--- src/rtl/pkt_rx_parser.sv ---
// Receive-side packet parser: validates LEN/CSUM framed packets and buffers payload
// in a commit/rollback FIFO; saturating good/bad/drop counters via a CPU port.
module pkt_rx_parser #(
  parameter int DEPTH   = 64,
  parameter int MAX_LEN = 32
) (
  input  logic       clk,
  input  logic       rst_n,
  input  logic [7:0] rxd,
  input  logic       rx_vld,
  output logic [7:0] out_data,
  output logic       out_last,
  output logic       out_vld,
  input  logic       out_rdy,
  input  logic       cpu_sel,
  input  logic       cpu_rw,
  input  logic [7:0] cpu_addr,
  input  logic [7:0] cpu_din,
  output logic [7:0] cpu_dout
);
  localparam int AW = $clog2(DEPTH);
  localparam int PW = AW + 1;

  typedef enum logic [1:0] {IDLE, PAYLOAD, CSUM, DISCARD} state_t;
  state_t state_r, state_s;

  logic [8:0]    mem_r [DEPTH];
  logic [PW-1:0] wr_ptr_r, cwr_ptr_r, rd_ptr_r;
  logic [7:0]    remain_r, sum_r;
  logic [7:0]    good_cnt_r, bad_cnt_r, drop_cnt_r;
  logic          enable_r;

  logic          load_len_s, push_s, pop_s, commit_s, rollback_s;
  logic          good_inc_s, bad_inc_s, drop_inc_s;
  logic [PW:0]   free_s;
  logic [8:0]    head_s;
  logic [7:0]    rd_data_s;
  logic          cpu_wr_s, clr_s, unused_s;

  function automatic logic [7:0] sat_inc(input logic [7:0] v, input logic inc);
    if (inc && (v != 8'hFF)) return v + 8'd1;
    else return v;
  endfunction

  assign free_s   = (PW+1)'(DEPTH) - {1'b0, wr_ptr_r - rd_ptr_r};
  assign out_vld  = (rd_ptr_r != cwr_ptr_r);
  assign pop_s    = out_vld & out_rdy;
  assign head_s   = mem_r[rd_ptr_r[AW-1:0]];
  assign out_data = out_vld ? head_s[7:0] : 8'd0;
  assign out_last = out_vld & head_s[8];
  assign cpu_wr_s = cpu_sel & cpu_rw;
  assign clr_s    = cpu_wr_s & (cpu_addr == 8'h00) & cpu_din[1];
  assign unused_s = ^cpu_din[7:2];

  // Next-state and per-cycle control decode for the receive FSM.
  always_comb begin
    state_s    = state_r;
    load_len_s = 1'b0;
    push_s     = 1'b0;
    commit_s   = 1'b0;
    rollback_s = 1'b0;
    good_inc_s = 1'b0;
    bad_inc_s  = 1'b0;
    drop_inc_s = 1'b0;
    case (state_r)
      IDLE: begin
        if (rx_vld && enable_r) begin
          load_len_s = 1'b1;
          if ((rxd == 8'd0) || (rxd > 8'(MAX_LEN))) begin
            bad_inc_s = 1'b1;
            state_s   = DISCARD;
          end else if ({24'd0, rxd} > 32'(free_s)) begin
            drop_inc_s = 1'b1;
            state_s    = DISCARD;
          end else begin
            state_s = PAYLOAD;
          end
        end else begin
          state_s = IDLE;
        end
      end
      PAYLOAD: begin
        if (!rx_vld) begin
          rollback_s = 1'b1;
          bad_inc_s  = 1'b1;
          state_s    = IDLE;
        end else begin
          push_s  = 1'b1;
          state_s = (remain_r == 8'd1) ? CSUM : PAYLOAD;
        end
      end
      CSUM: begin
        if (!rx_vld) begin
          rollback_s = 1'b1;
          bad_inc_s  = 1'b1;
          state_s    = IDLE;
        end else if (rxd == sum_r) begin
          commit_s   = 1'b1;
          good_inc_s = 1'b1;
          state_s    = DISCARD;
        end else begin
          rollback_s = 1'b1;
          bad_inc_s  = 1'b1;
          state_s    = DISCARD;
        end
      end
      DISCARD: begin
        state_s = rx_vld ? DISCARD : IDLE;
      end
      default: state_s = IDLE;
    endcase
  end

  // FSM state, byte countdown, running checksum and FIFO pointers.
  always_ff @(posedge clk or negedge rst_n) begin
    if (!rst_n) begin
      state_r   <= IDLE;
      remain_r  <= 8'd0;
      sum_r     <= 8'd0;
      wr_ptr_r  <= '0;
      cwr_ptr_r <= '0;
      rd_ptr_r  <= '0;
    end else begin
      state_r <= state_s;
      if (load_len_s) begin
        remain_r <= rxd;
        sum_r    <= rxd;
      end else if (push_s) begin
        remain_r <= remain_r - 8'd1;
        sum_r    <= sum_r + rxd;
      end
      // Writes go to the speculative pointer; only a good checksum publishes them.
      if (push_s) wr_ptr_r <= wr_ptr_r + PW'(1);
      else if (rollback_s) wr_ptr_r <= cwr_ptr_r;
      if (commit_s) cwr_ptr_r <= wr_ptr_r;
      if (pop_s) rd_ptr_r <= rd_ptr_r + PW'(1);
    end
  end

  // Payload storage; the tag bit marks the final byte of each packet.
  always_ff @(posedge clk) begin
    if (push_s) mem_r[wr_ptr_r[AW-1:0]] <= {remain_r == 8'd1, rxd};
  end

  // CPU register read mux.
  always_comb begin
    rd_data_s = 8'h00;
    case (cpu_addr)
      8'h00:   rd_data_s = {7'd0, enable_r};
      8'h01:   rd_data_s = good_cnt_r;
      8'h02:   rd_data_s = bad_cnt_r;
      8'h03:   rd_data_s = drop_cnt_r;
      8'h04:   rd_data_s = {6'd0, state_r != IDLE, rd_ptr_r == cwr_ptr_r};
      default: rd_data_s = 8'h00;
    endcase
  end

  // Control register, counters (clear beats increment) and registered read data.
  always_ff @(posedge clk or negedge rst_n) begin
    if (!rst_n) begin
      enable_r   <= 1'b1;
      good_cnt_r <= 8'd0;
      bad_cnt_r  <= 8'd0;
      drop_cnt_r <= 8'd0;
      cpu_dout   <= 8'd0;
    end else begin
      if (cpu_wr_s && (cpu_addr == 8'h00)) enable_r <= cpu_din[0];
      if (clr_s) begin
        good_cnt_r <= 8'd0;
        bad_cnt_r  <= 8'd0;
        drop_cnt_r <= 8'd0;
      end else begin
        good_cnt_r <= sat_inc(good_cnt_r, good_inc_s);
        bad_cnt_r  <= sat_inc(bad_cnt_r, bad_inc_s);
        drop_cnt_r <= sat_inc(drop_cnt_r, drop_inc_s);
      end
      if (cpu_sel && !cpu_rw) cpu_dout <= rd_data_s;
    end
  end
endmodule

--- config.mk ---
export PLATFORM = asap7
export DESIGN_NAME = pkt_rx_parser
export DESIGN_NICKNAME = d
export VERILOG_FILES = /design/src/rtl/pkt_rx_parser.sv
export SDC_FILE = /design/constraint.sdc
export NUM_CORES = 1
export LEC_CHECK = 0
export BUFFER_PORTS_ARGS = -buffer_cell BUFx2_ASAP7_75t_R
export CAP_MARGIN = 20
export CORE_UTILIZATION = 60
export CORNER = TC
export DETAILED_ROUTE_END_ITERATION = 10
export PLACE_DENSITY_LB_ADDON = 0.15
export SYNTH_ARGS = -nofsm -noshare
export SYNTH_HDL_FRONTEND = slang
export SYNTH_SLANG_ARGS = --single-unit
--- constraint.sdc ---
# times in ps, capacitances in fF
create_clock -name clk -period 1050 [get_ports clk]
set_input_delay 52.5 -clock clk [delete_from_list [all_inputs] [get_ports clk]]
set_output_delay 52.5 -clock clk [all_outputs]
set_load 0.5 [all_outputs]
## Word-level counts from Yosys, hierarchy flattened

Memories as Yosys holds them, arrays and structs flattened.
Index checks and enable logic that the tools add are counted.

- Memories: 1
- Bits in writable memories: 576
- Flip-flop bits (word level): 72
- Input port bits: 30

- Bitwise logic cells: 5
- Reductions and logical operators: 18
- $lt $le $gt $ge: 2
- Equal/unequal tests: 14
- Muxes and demuxes: 41
- Add/subtract/negate cells: 9

Memories:

| name | words | bits a word | rd ports | clocked after memory_dff | write ports | RTL line | text |
|---|---|---|---|---|---|---|---|
| mem_r | 64 | 9 | 1 | 0 | 1 | 27 | `logic [8:0] mem_r [DEPTH];` |

Operator list:

| kind | number |
|---|---|
| 8-bit two-way mux | 11 |
| 8-bit case mux with 5 select lines | 1 |
| 8-bit by 1-bit adder with 8-bit output, second input constant | 3 |
| 8-bit inequality test, second input constant | 3 |
| 1-bit two-way mux | 18 |
| 8-bit by 1-bit == test with 1-bit output, second input constant | 2 |
| 8-bit by 2-bit == test with 1-bit output, second input constant | 2 |
| 8-bit logical NOT | 2 |
| 7-bit by 1-bit adder with 7-bit output, second input constant | 2 |
| 7-bit two-way mux | 2 |
| 2-bit two-way mux | 6 |
| 2-bit nonzero test | 6 |
| 8-bit adder | 1 |
| 8-bit by 3-bit == test with 1-bit output, second input constant | 1 |
| 8-bit == test | 1 |
| 8-bit by 6-bit > comparator with 1-bit output, second input constant | 1 |
| 8-bit > comparator | 1 |
| 7-bit by 7-bit subtractor with 8-bit output, first input constant | 1 |
| 8-bit by 1-bit subtractor with 8-bit output, second input constant | 1 |
| 7-bit == test | 1 |
| 7-bit inequality test | 1 |
| 7-bit subtractor | 1 |
| 1-bit logical AND | 6 |
| 2-bit case mux with 3 select lines | 1 |
| 9 further kinds | 14 |

## Logic depth before layout (Yosys ltp)

Gate-level depths: netlist of run 1.

- Word-level depth: 10
- Depth in mapped cells: 15
- Mapped depth without buffers: 15

## Worst setup path after synthesis of run 1

Ideal clock, no wire load.

- Path kind: register -> register
- Start: reg wr_ptr_r[0]
- End: reg drop_cnt_r[6]
- Arrival time: 463.9 ps
- Setup time: 27.2 ps
- Slack: 558.9 ps
- Required time: 1,022.8 ps
- Clock period less this slack: 491.1 ps
- Cell stages (with the launch flop): 13
- Path buffers: 1
- Path through: DFFASRHQNx1 > INVx1 > AO211x2 > AO31x2 > AO21x1 > AOI211x1 > OA211x2 > OR4x1 > OA21x2 > AOI21x1 > BUFx6f > NOR3x1 > OAI21x1

- Word-level cells in the longest chain between the ends: 9

RTL lines:

| element | RTL line | text |
|---|---|---|
| from (decl) | 28 | `logic [PW-1:0] wr_ptr_r, cwr_ptr_r, rd_ptr_r;` |
| from (signal assigned) | 133 | `if (push_s) wr_ptr_r <= wr_ptr_r + PW'(1);` |
| from (signal assigned) | 134 | `else if (rollback_s) wr_ptr_r <= cwr_ptr_r;` |
| 7-bit subtractor | 45 | `assign free_s = (PW+1)'(DEPTH) - {1'b0, wr_ptr_r - rd_ptr_r};` |
| 7-bit by 7-bit subtractor with 8-bit output | 45 |  |
| 8-bit > comparator | 72 | `end else if ({24'd0, rxd} > 32'(free_s)) begin` |
| 1-bit two-way mux | 72 |  |
| 1-bit two-way mux | 69 | `if ((rxd == 8'd0) \|\| (rxd > 8'(MAX_LEN))) begin` |
| 1-bit two-way mux | 67 | `if (rx_vld && enable_r) begin` |
| 1-bit two-way mux | 65 | `case (state_r)` |
| 1-bit logical AND | 41 | `if (inc && (v != 8'hFF)) return v + 8'd1;` |
| 2-bit nonzero test (no line) | - |  |
| to (signal assigned) | 175 | `drop_cnt_r <= sat_inc(drop_cnt_r, drop_inc_s);` |
| to (decl) | 30 | `logic [7:0] good_cnt_r, bad_cnt_r, drop_cnt_r;` |

Every way passes these cells.
A chain may end at the register's enable or synchronous reset.

## Final worst setup path of run 1

- Start: reg rd_ptr_r[0]
- End: out out_data[2]

- Word-level cells in the longest chain between the ends: 2
- Elaborated cells on any way between the ends: 3
- Those cells by class: 1 x eq/ne; 1 x mux; 1 x memory

RTL lines:

| element | RTL line | text |
|---|---|---|
| from (decl) | 28 |  |
| from (signal assigned) | 136 | `if (pop_s) rd_ptr_r <= rd_ptr_r + PW'(1);` |
| memory 64 x 9 bit / 7-bit inequality test (equally long branches) | - |  |
| 8-bit two-way mux (*) | 49 | `assign out_data = out_vld ? head_s[7:0] : 8'd0;` |
| to (decl) | 11 | `output logic [7:0] out_data,` |

Every way passes the cells marked *; elsewhere a longest branch is shown, timed or not.

==> impl_metrics.ini, run 1 <==
[yosys]
yosysWarnings = 1
synth.avg_cell_area_um2 = 0.127
synthTopCellsByArea = DFFHQNx1 36%, AO21x1 15%, NOR2x1 11%
ys_seq_elements = 648
dominantRegCellSynth = DFFHQNx1
seq_area_frac_synth_pct = 41.9
syn_inst = 3684
ys_async_sr_fraction_pct = 11.1
synth_common_cells = 797 x AO21x1, 576 x DFFHQNx1, 573 x NOR2x1
synth_area_um2 = 466
yosys.area.top_type_share_pct = 36.0
synth_cell_types = 48
yosys.area.top_type = DFFHQNx1
synth.most_common_cell = AO21x1

[place]
place_congestion = 0.575
placed_area_um2 = 460
port_buffers = 41
dpl.cell_count = 3777
dp_hpwl_um = 5800

[route]
drt_iter0_markers = 630
first_pass_iters = 5
drt_drc_violations_left = 0
antenna_left = 0
totalWireLength_um = 9860
wire_per_inst_um = 2.56
via_per_inst = 8.26
vias = 31800

[flow_run]
cap_violations = 0

[die]
die_x_um = 29.9
ios = 48
die-area_um2 = 893
core_area_um2 = 766
start_util_pct = 60.9
row_count = 102
die_y_um = 29.9

[global_route]
grt_pass1_vias = 28400
grt_use_m2_pct = 31.0
grtUsagem3_pct = 28.1
m4_usage_pct = 1.93
grt_pass1_wl_um = 15100
grt_max_degree = 158
busiest_layer = M2
track_usage_pct = 13.0
grt_overflow = 0

[sta]
min_period_over_period_pct = 69.2
finalClockSkew_ps = 12.5
clock.fmax_ghz = 1.38
slew_violations = 0
finalSetupTns_ps = 0
hold_viol = 0
final.min_clock_period_ps = 726
relSlewSlack_pct = 2.70
grt_setup_unrepaired = false
tightest_slew_ps = 311
setup_viol = 0

[power]
switching_share_pct = 34.1
p_switching_mw = 1.00
peakVddDrop_mv = 3.12
combPwrFrac_pct = 42.9
p_per_area_nw_per_um2 = 6160
power_leakage_nw = 422
power.total_mw = 2.93
pwr-share-seq_pct = 38.8
power.internal_mw = 1.93
clkPwrFrac_pct = 18.3

[clock_tree]
cts.root.buffer_cell = BUFx8
cts.sinks = 648
cts_tree = done
cts_setup_buffers = 0
numCtsBuffers = 37
clk_latency_ps = 100
clk_pin_slew_ps = 16
clock_path_buffers = 3
htreeDepth = 2

[finish]
finalNonFillerCells = 3850
layout.nets = 3604
utilization_pct = 62.2
area_growth_pct = 2.13
final_area_um2 = 476
diodes = 0
drive_above_1_share_pct = 23.1

[worst_setup_path]
endpoint_kind = primary output
slowest_stage = BUFx10
worstSetupStartpointType = flip-flop
critical_path_required_ps = 998
crit_arrival_ps = 674
crit_buf_inv = 4
worstPathCellList = BUFx6f -> BUFx10 -> AND2x2 -> AO21x1 -> OR2x2 -> OA211x2 -> OR3x1 -> OA211x2 -> OR3x1 -> INVx1 -> OA21x2 -> BUFx2
worstPathMaxFanout = 157
crit_family = buffers and inverters
max_stage_delay_ps = 76
worstSetupPathType = flip-flop to primary output

[outcome]
status = completed

[worst_hold_path]
hp-class = primary input to asynchronous set/reset pin
## layer usage
| metal | routed length (um) | share of wire [%] | vias up |
|---|---|---|---|
| M6 | 0 | 0 | 0 |
| M4 | 962 | 9.8 | 146 |
| M5 | 173 | 1.8 | 0 |
| M3 | 4990 | 51 | 1900 |
| M2 | 3730 | 38 | 17700 |
| M1 | - | - | 12000 |
| M7 | 0 | 0 | - |
## worst reg2reg max path, stage by stage, from the launching register on
cell and delay [ps]:
DFFASRHQNx1 73, BUFx6f 72, BUFx6f 67, AO211x2 77
AO31x2 23, AO21x1 24, AOI211x1 65, OA211x2 75
OR4x1 41, OA21x2 28, AOI21x1 59, NOR3x1 51
AO22x2 39
## power groups by stage
stage	clock network [mW]	registers [mW]	logic, mW
floorplan	0	1.14	1.12
global placement	0	1.16	1.23
detailed placement	0	1.16	1.24
CTS	0.538	1.14	1.24
global route	0.558	1.15	1.31
finish	0.535	1.14	1.26
## worst paths after layout
path,start,to,slack [ps],depth (start not counted)
worst max register to register,rd_ptr_r[0],drop_cnt_r[7],352,12
min in group clk,cpu_rw,enable_r,9,3
worst max-delay path,rd_ptr_r[0],out_data[2],324,12
worst min-delay path,rst_n,bad_cnt_r[4],3,2
max in group asynchronous,rst_n,enable_r,952,2
worst min register to register,cpu_dout[1],cpu_dout[1],57,1
## cell families (layout without fill, tap and decap cells)
kind of cell,Yosys count,after routing,synth area share [%]
AO/OA/AOI/OAI,1224,1224,25.6
XOR/XNOR,37,37,1.27
adder cells (fa/ha/maj),9,9,0.347
buffers and inverters,485,324,6.50
flip-flops,648,648,41.9
other,1,72,0.00938
AND/OR/NAND/NOR,1280,1280,24.4
## per-stage QoR
step	worst slack, ps	hold slack, ps
2_1_floorplan	559	25.8
3_3_place_gp	343	57.7
3_5_place_dp	341	57.7
4_1_cts	343	0.618
5_1_grt	303	2.01
6_report	324	2.64
## registers in the layout, summed over array words and instances, names as in the netlist
register	cells
bad_cnt_r	8
cpu_dout	8
cwr_ptr_r	7
drop_cnt_r	8
enable_r	1
good_cnt_r	8
mem_r	576
rd_ptr_r	7
remain_r	8
state_r	2
sum_r	8
wr_ptr_r	7
## placed cells by master, fill, tap and decap left out, drive strengths merged, types with 4 or more instances in the layout
cell / count
AND2: 265
AND3: 68
AND4: 8
AND5: 4
AO21: 797
AO22: 6
AO221: 14
AO32: 10
AOI21: 26
AOI22: 5
BUF: 132
DFFASRHQN: 72
DFFHQN: 576
FA: 6
INV: 191
NAND2: 151
NOR2: 573
NOR3: 8
OA21: 132
OA211: 167
OA22: 8
OAI21: 44
OR2: 64
OR3: 111
OR4: 17
OR5: 9
TIEHI: 72
XNOR2: 19
XOR2: 18
## cell type report
cell class / count / area (um^2)
clock buffer: 59 / 14.2
clock inverter: 6 / 0.787
fill: 3855 / 290
inverter: 186 / 8.25
multi-input combinational: 2550 / 241
sequential: 648 / 195
tap: 256 / 7.46
tie: 72 / 3.15
timing repair buffer: 73 / 6.44
## repair_timing
action,CTS,global route
endpoints found under the hold margin,9,0
resized for setup,0,0
hold buffers,7,0
Power figures use the tool's default switching activity.
==> run 2: changes to the inputs <==
Clock period 1050 ps to 725 ps, I/O delays scaled along.
==> run 2 against run 1 <==
  * The run now ends with max-slew violations unresolved
  * Setup slack got worse by 300 ps
  * Sequential share of layout area is 0.24 points lower
  * First-iteration DRC count increased by 9.2%
  * Power grew 46%
  * Critical path depth shrank 1
  * Flip-flop and latch count unchanged
  * Register-to-register slack got worse by 250 ps
  * Core utilization rose by 0.37 points
  * Final area rose by 0.59%
  * Wire length rose by 1.8%
  * Critical endpoint is now out_data[7]
==> impl_metrics.ini, run 2 (synthesized netlist as in run 1, its figures left out) <==
[sta]
relSlewSlack_pct = -1.07
tightest_slew_ps = 323
finalClockSkew_ps = 13.0
slew_violations = 12
final.min_clock_period_ps = 699
finalSetupTns_ps = 0
hold_viol = 0
grt_setup_unrepaired = false
finalWorstSetupSlack_ps = 26.3
min_period_over_period_pct = 96.4
clock.fmax_ghz = 1.43
setup_viol = 0

[clock_tree]
cts_setup_buffers = 0
htreeDepth = 2
cts_tree = done
clk_pin_slew_ps = 20
cts.root.buffer_cell = BUFx8
cts.sinks = 648
clock_path_buffers = 3
numCtsBuffers = 37
clk_latency_ps = 97

[place]
dpl.cell_count = 3782
port_buffers = 41
dp_hpwl_um = 5840
place_congestion = 0.598
dp_slack_ps = 112

[global_route]
grt_overflow = 0
track_usage_pct = 13.2
grt_pass1_wl_um = 15300
grt_pass1_vias = 28400
grt_max_degree = 152

[route]
antenna_left = 0
drt_iter0_markers = 688
totalWireLength_um = 10000
vias = 31900
via_per_inst = 8.23
wire_per_inst_um = 2.59
drt_drc_violations_left = 0
first_pass_iters = 6

[worst_setup_path]
worstSetupStartpointType = flip-flop
endpoint_kind = primary output
worstPathMaxFanout = 132
worstSetupPathType = flip-flop to primary output
crit_arrival_ps = 662
critical_path_required_ps = 689

[power]
p_per_area_nw_per_um2 = 8940
power_leakage_nw = 426
power.total_mw = 4.28
peakVddDrop_mv = 4.41

[finish]
utilization_pct = 62.5
finalNonFillerCells = 3875
layout.nets = 3631
drive_above_1_share_pct = 23.6
layout_commonest_cell = AO21x1
largest_reg_flops = 576
fill_cells = 3892
diodes = 0
mostFrequentLayoutCells = 797 x AO21x1, 576 x DFFHQNx1, 573 x NOR2x1, 265 x AND2x2, 183 x INVx1
area_growth_pct = 2.73

[flow_run]
cap_violations = 0

[die]
die-area_um2 = 893
ios = 48
row_count = 102
die_y_um = 29.9
start_util_pct = 60.9
core_area_um2 = 766
die_x_um = 29.9

[outcome]
status = finished with violations
violations = max-slew violations

[worst_hold_path]
hp-class = primary input to flip-flop
==> run 2: changes by cell type in the layout (fill, tap and decap cells not counted) <==
cell / delta
BUFx2: +19
INVx3: +1
CKINVDCx5p33: +1
CKINVDCx8: -1
BUFx16f: -2
INVx1: +1
INVx8: -1
BUFx3: +3
BUFx24: +3
BUFx4f: -2
BUFx10: +2
CKINVDCx6p67: +1
==> run 2: worst paths after layout <==
check	from	end	slack, ps	cells after the start
max in group asynchronous	rst_n	enable_r	638	4
worst min-delay path	cpu_sel	cpu_dout[7]	6	4
worst min register to register	cpu_dout[2]	cpu_dout[2]	59	1
worst max-delay path	rd_ptr_r[0]	out_data[7]	26	11
min in group asynchronous	rst_n	wr_ptr_r[0]	10	4
worst max register to register	wr_ptr_r[1]	drop_cnt_r[7]	100	11
==> run 2: area by class of cell <==
| class | count | area, um^2 | share of cell area (%) |
|---|---|---|---|
| multi-input cells | 2550 | 241 | 50.2 |
| well taps | 256 | 7.46 | 1.56 |
| repair buffers | 100 | 8.35 | 1.74 |
| inverters | 186 | 8.25 | 1.72 |
| clock inverters | 8 | 1.11 | 0.231 |
| tie cells | 72 | 3.15 | 0.658 |
| clock buffers | 55 | 14.7 | 3.08 |
| flip-flops and latches | 648 | 195 | 40.8 |
==> run 2: what timing repair did <==
| action | in CTS | in global routing |
|---|---|---|
| hold endpoints to repair | 76 | 0 |
| hold buffers | 30 | 0 |
| gates resized for setup | 0 | 0 |
==> run 2: metrics by stage <==
| stage | area [um^2] | hold slack (ps) |
|---|---|---|
| floorplan | 469 | 9.58 |
| global placement | 461 | 57.6 |
| detailed placement | 461 | 58.7 |
| CTS | 479 | 1.24 |
| global route | 479 | 2.55 |
| finish | 479 | 6.36 |
==> run 2: worst max-delay path: stages, from the launching register on <==
cell         delay [ps]
DFFASRHQNx1         112
BUFx10               56
AND2x2               66
AO21x1               24
OR2x2                23
OA211x2              35
OR3x1                31
OA211x2              37
INVx1                 9
AND3x1               28
OA21x2               29
BUFx2                20
==> run 2: layer usage <==
layer  GRT usage [%]  up-vias  wire length [um]
M4              1.97      160              1050
M1                 -    12100                 -
M3              27.9     1968              5040
M2              31.8    17700              3720
M7                 0        -                 0
M5              2.32        4               232
M6                 0        0                 3
==> run 2: where the power goes <==
group,switching (mW),total [mW],internal [mW]
combinational,0.894,1.83,0.934
sequential,0.188,1.65,1.46
clock,0.373,0.804,0.431
total,1.46,4.28,2.83
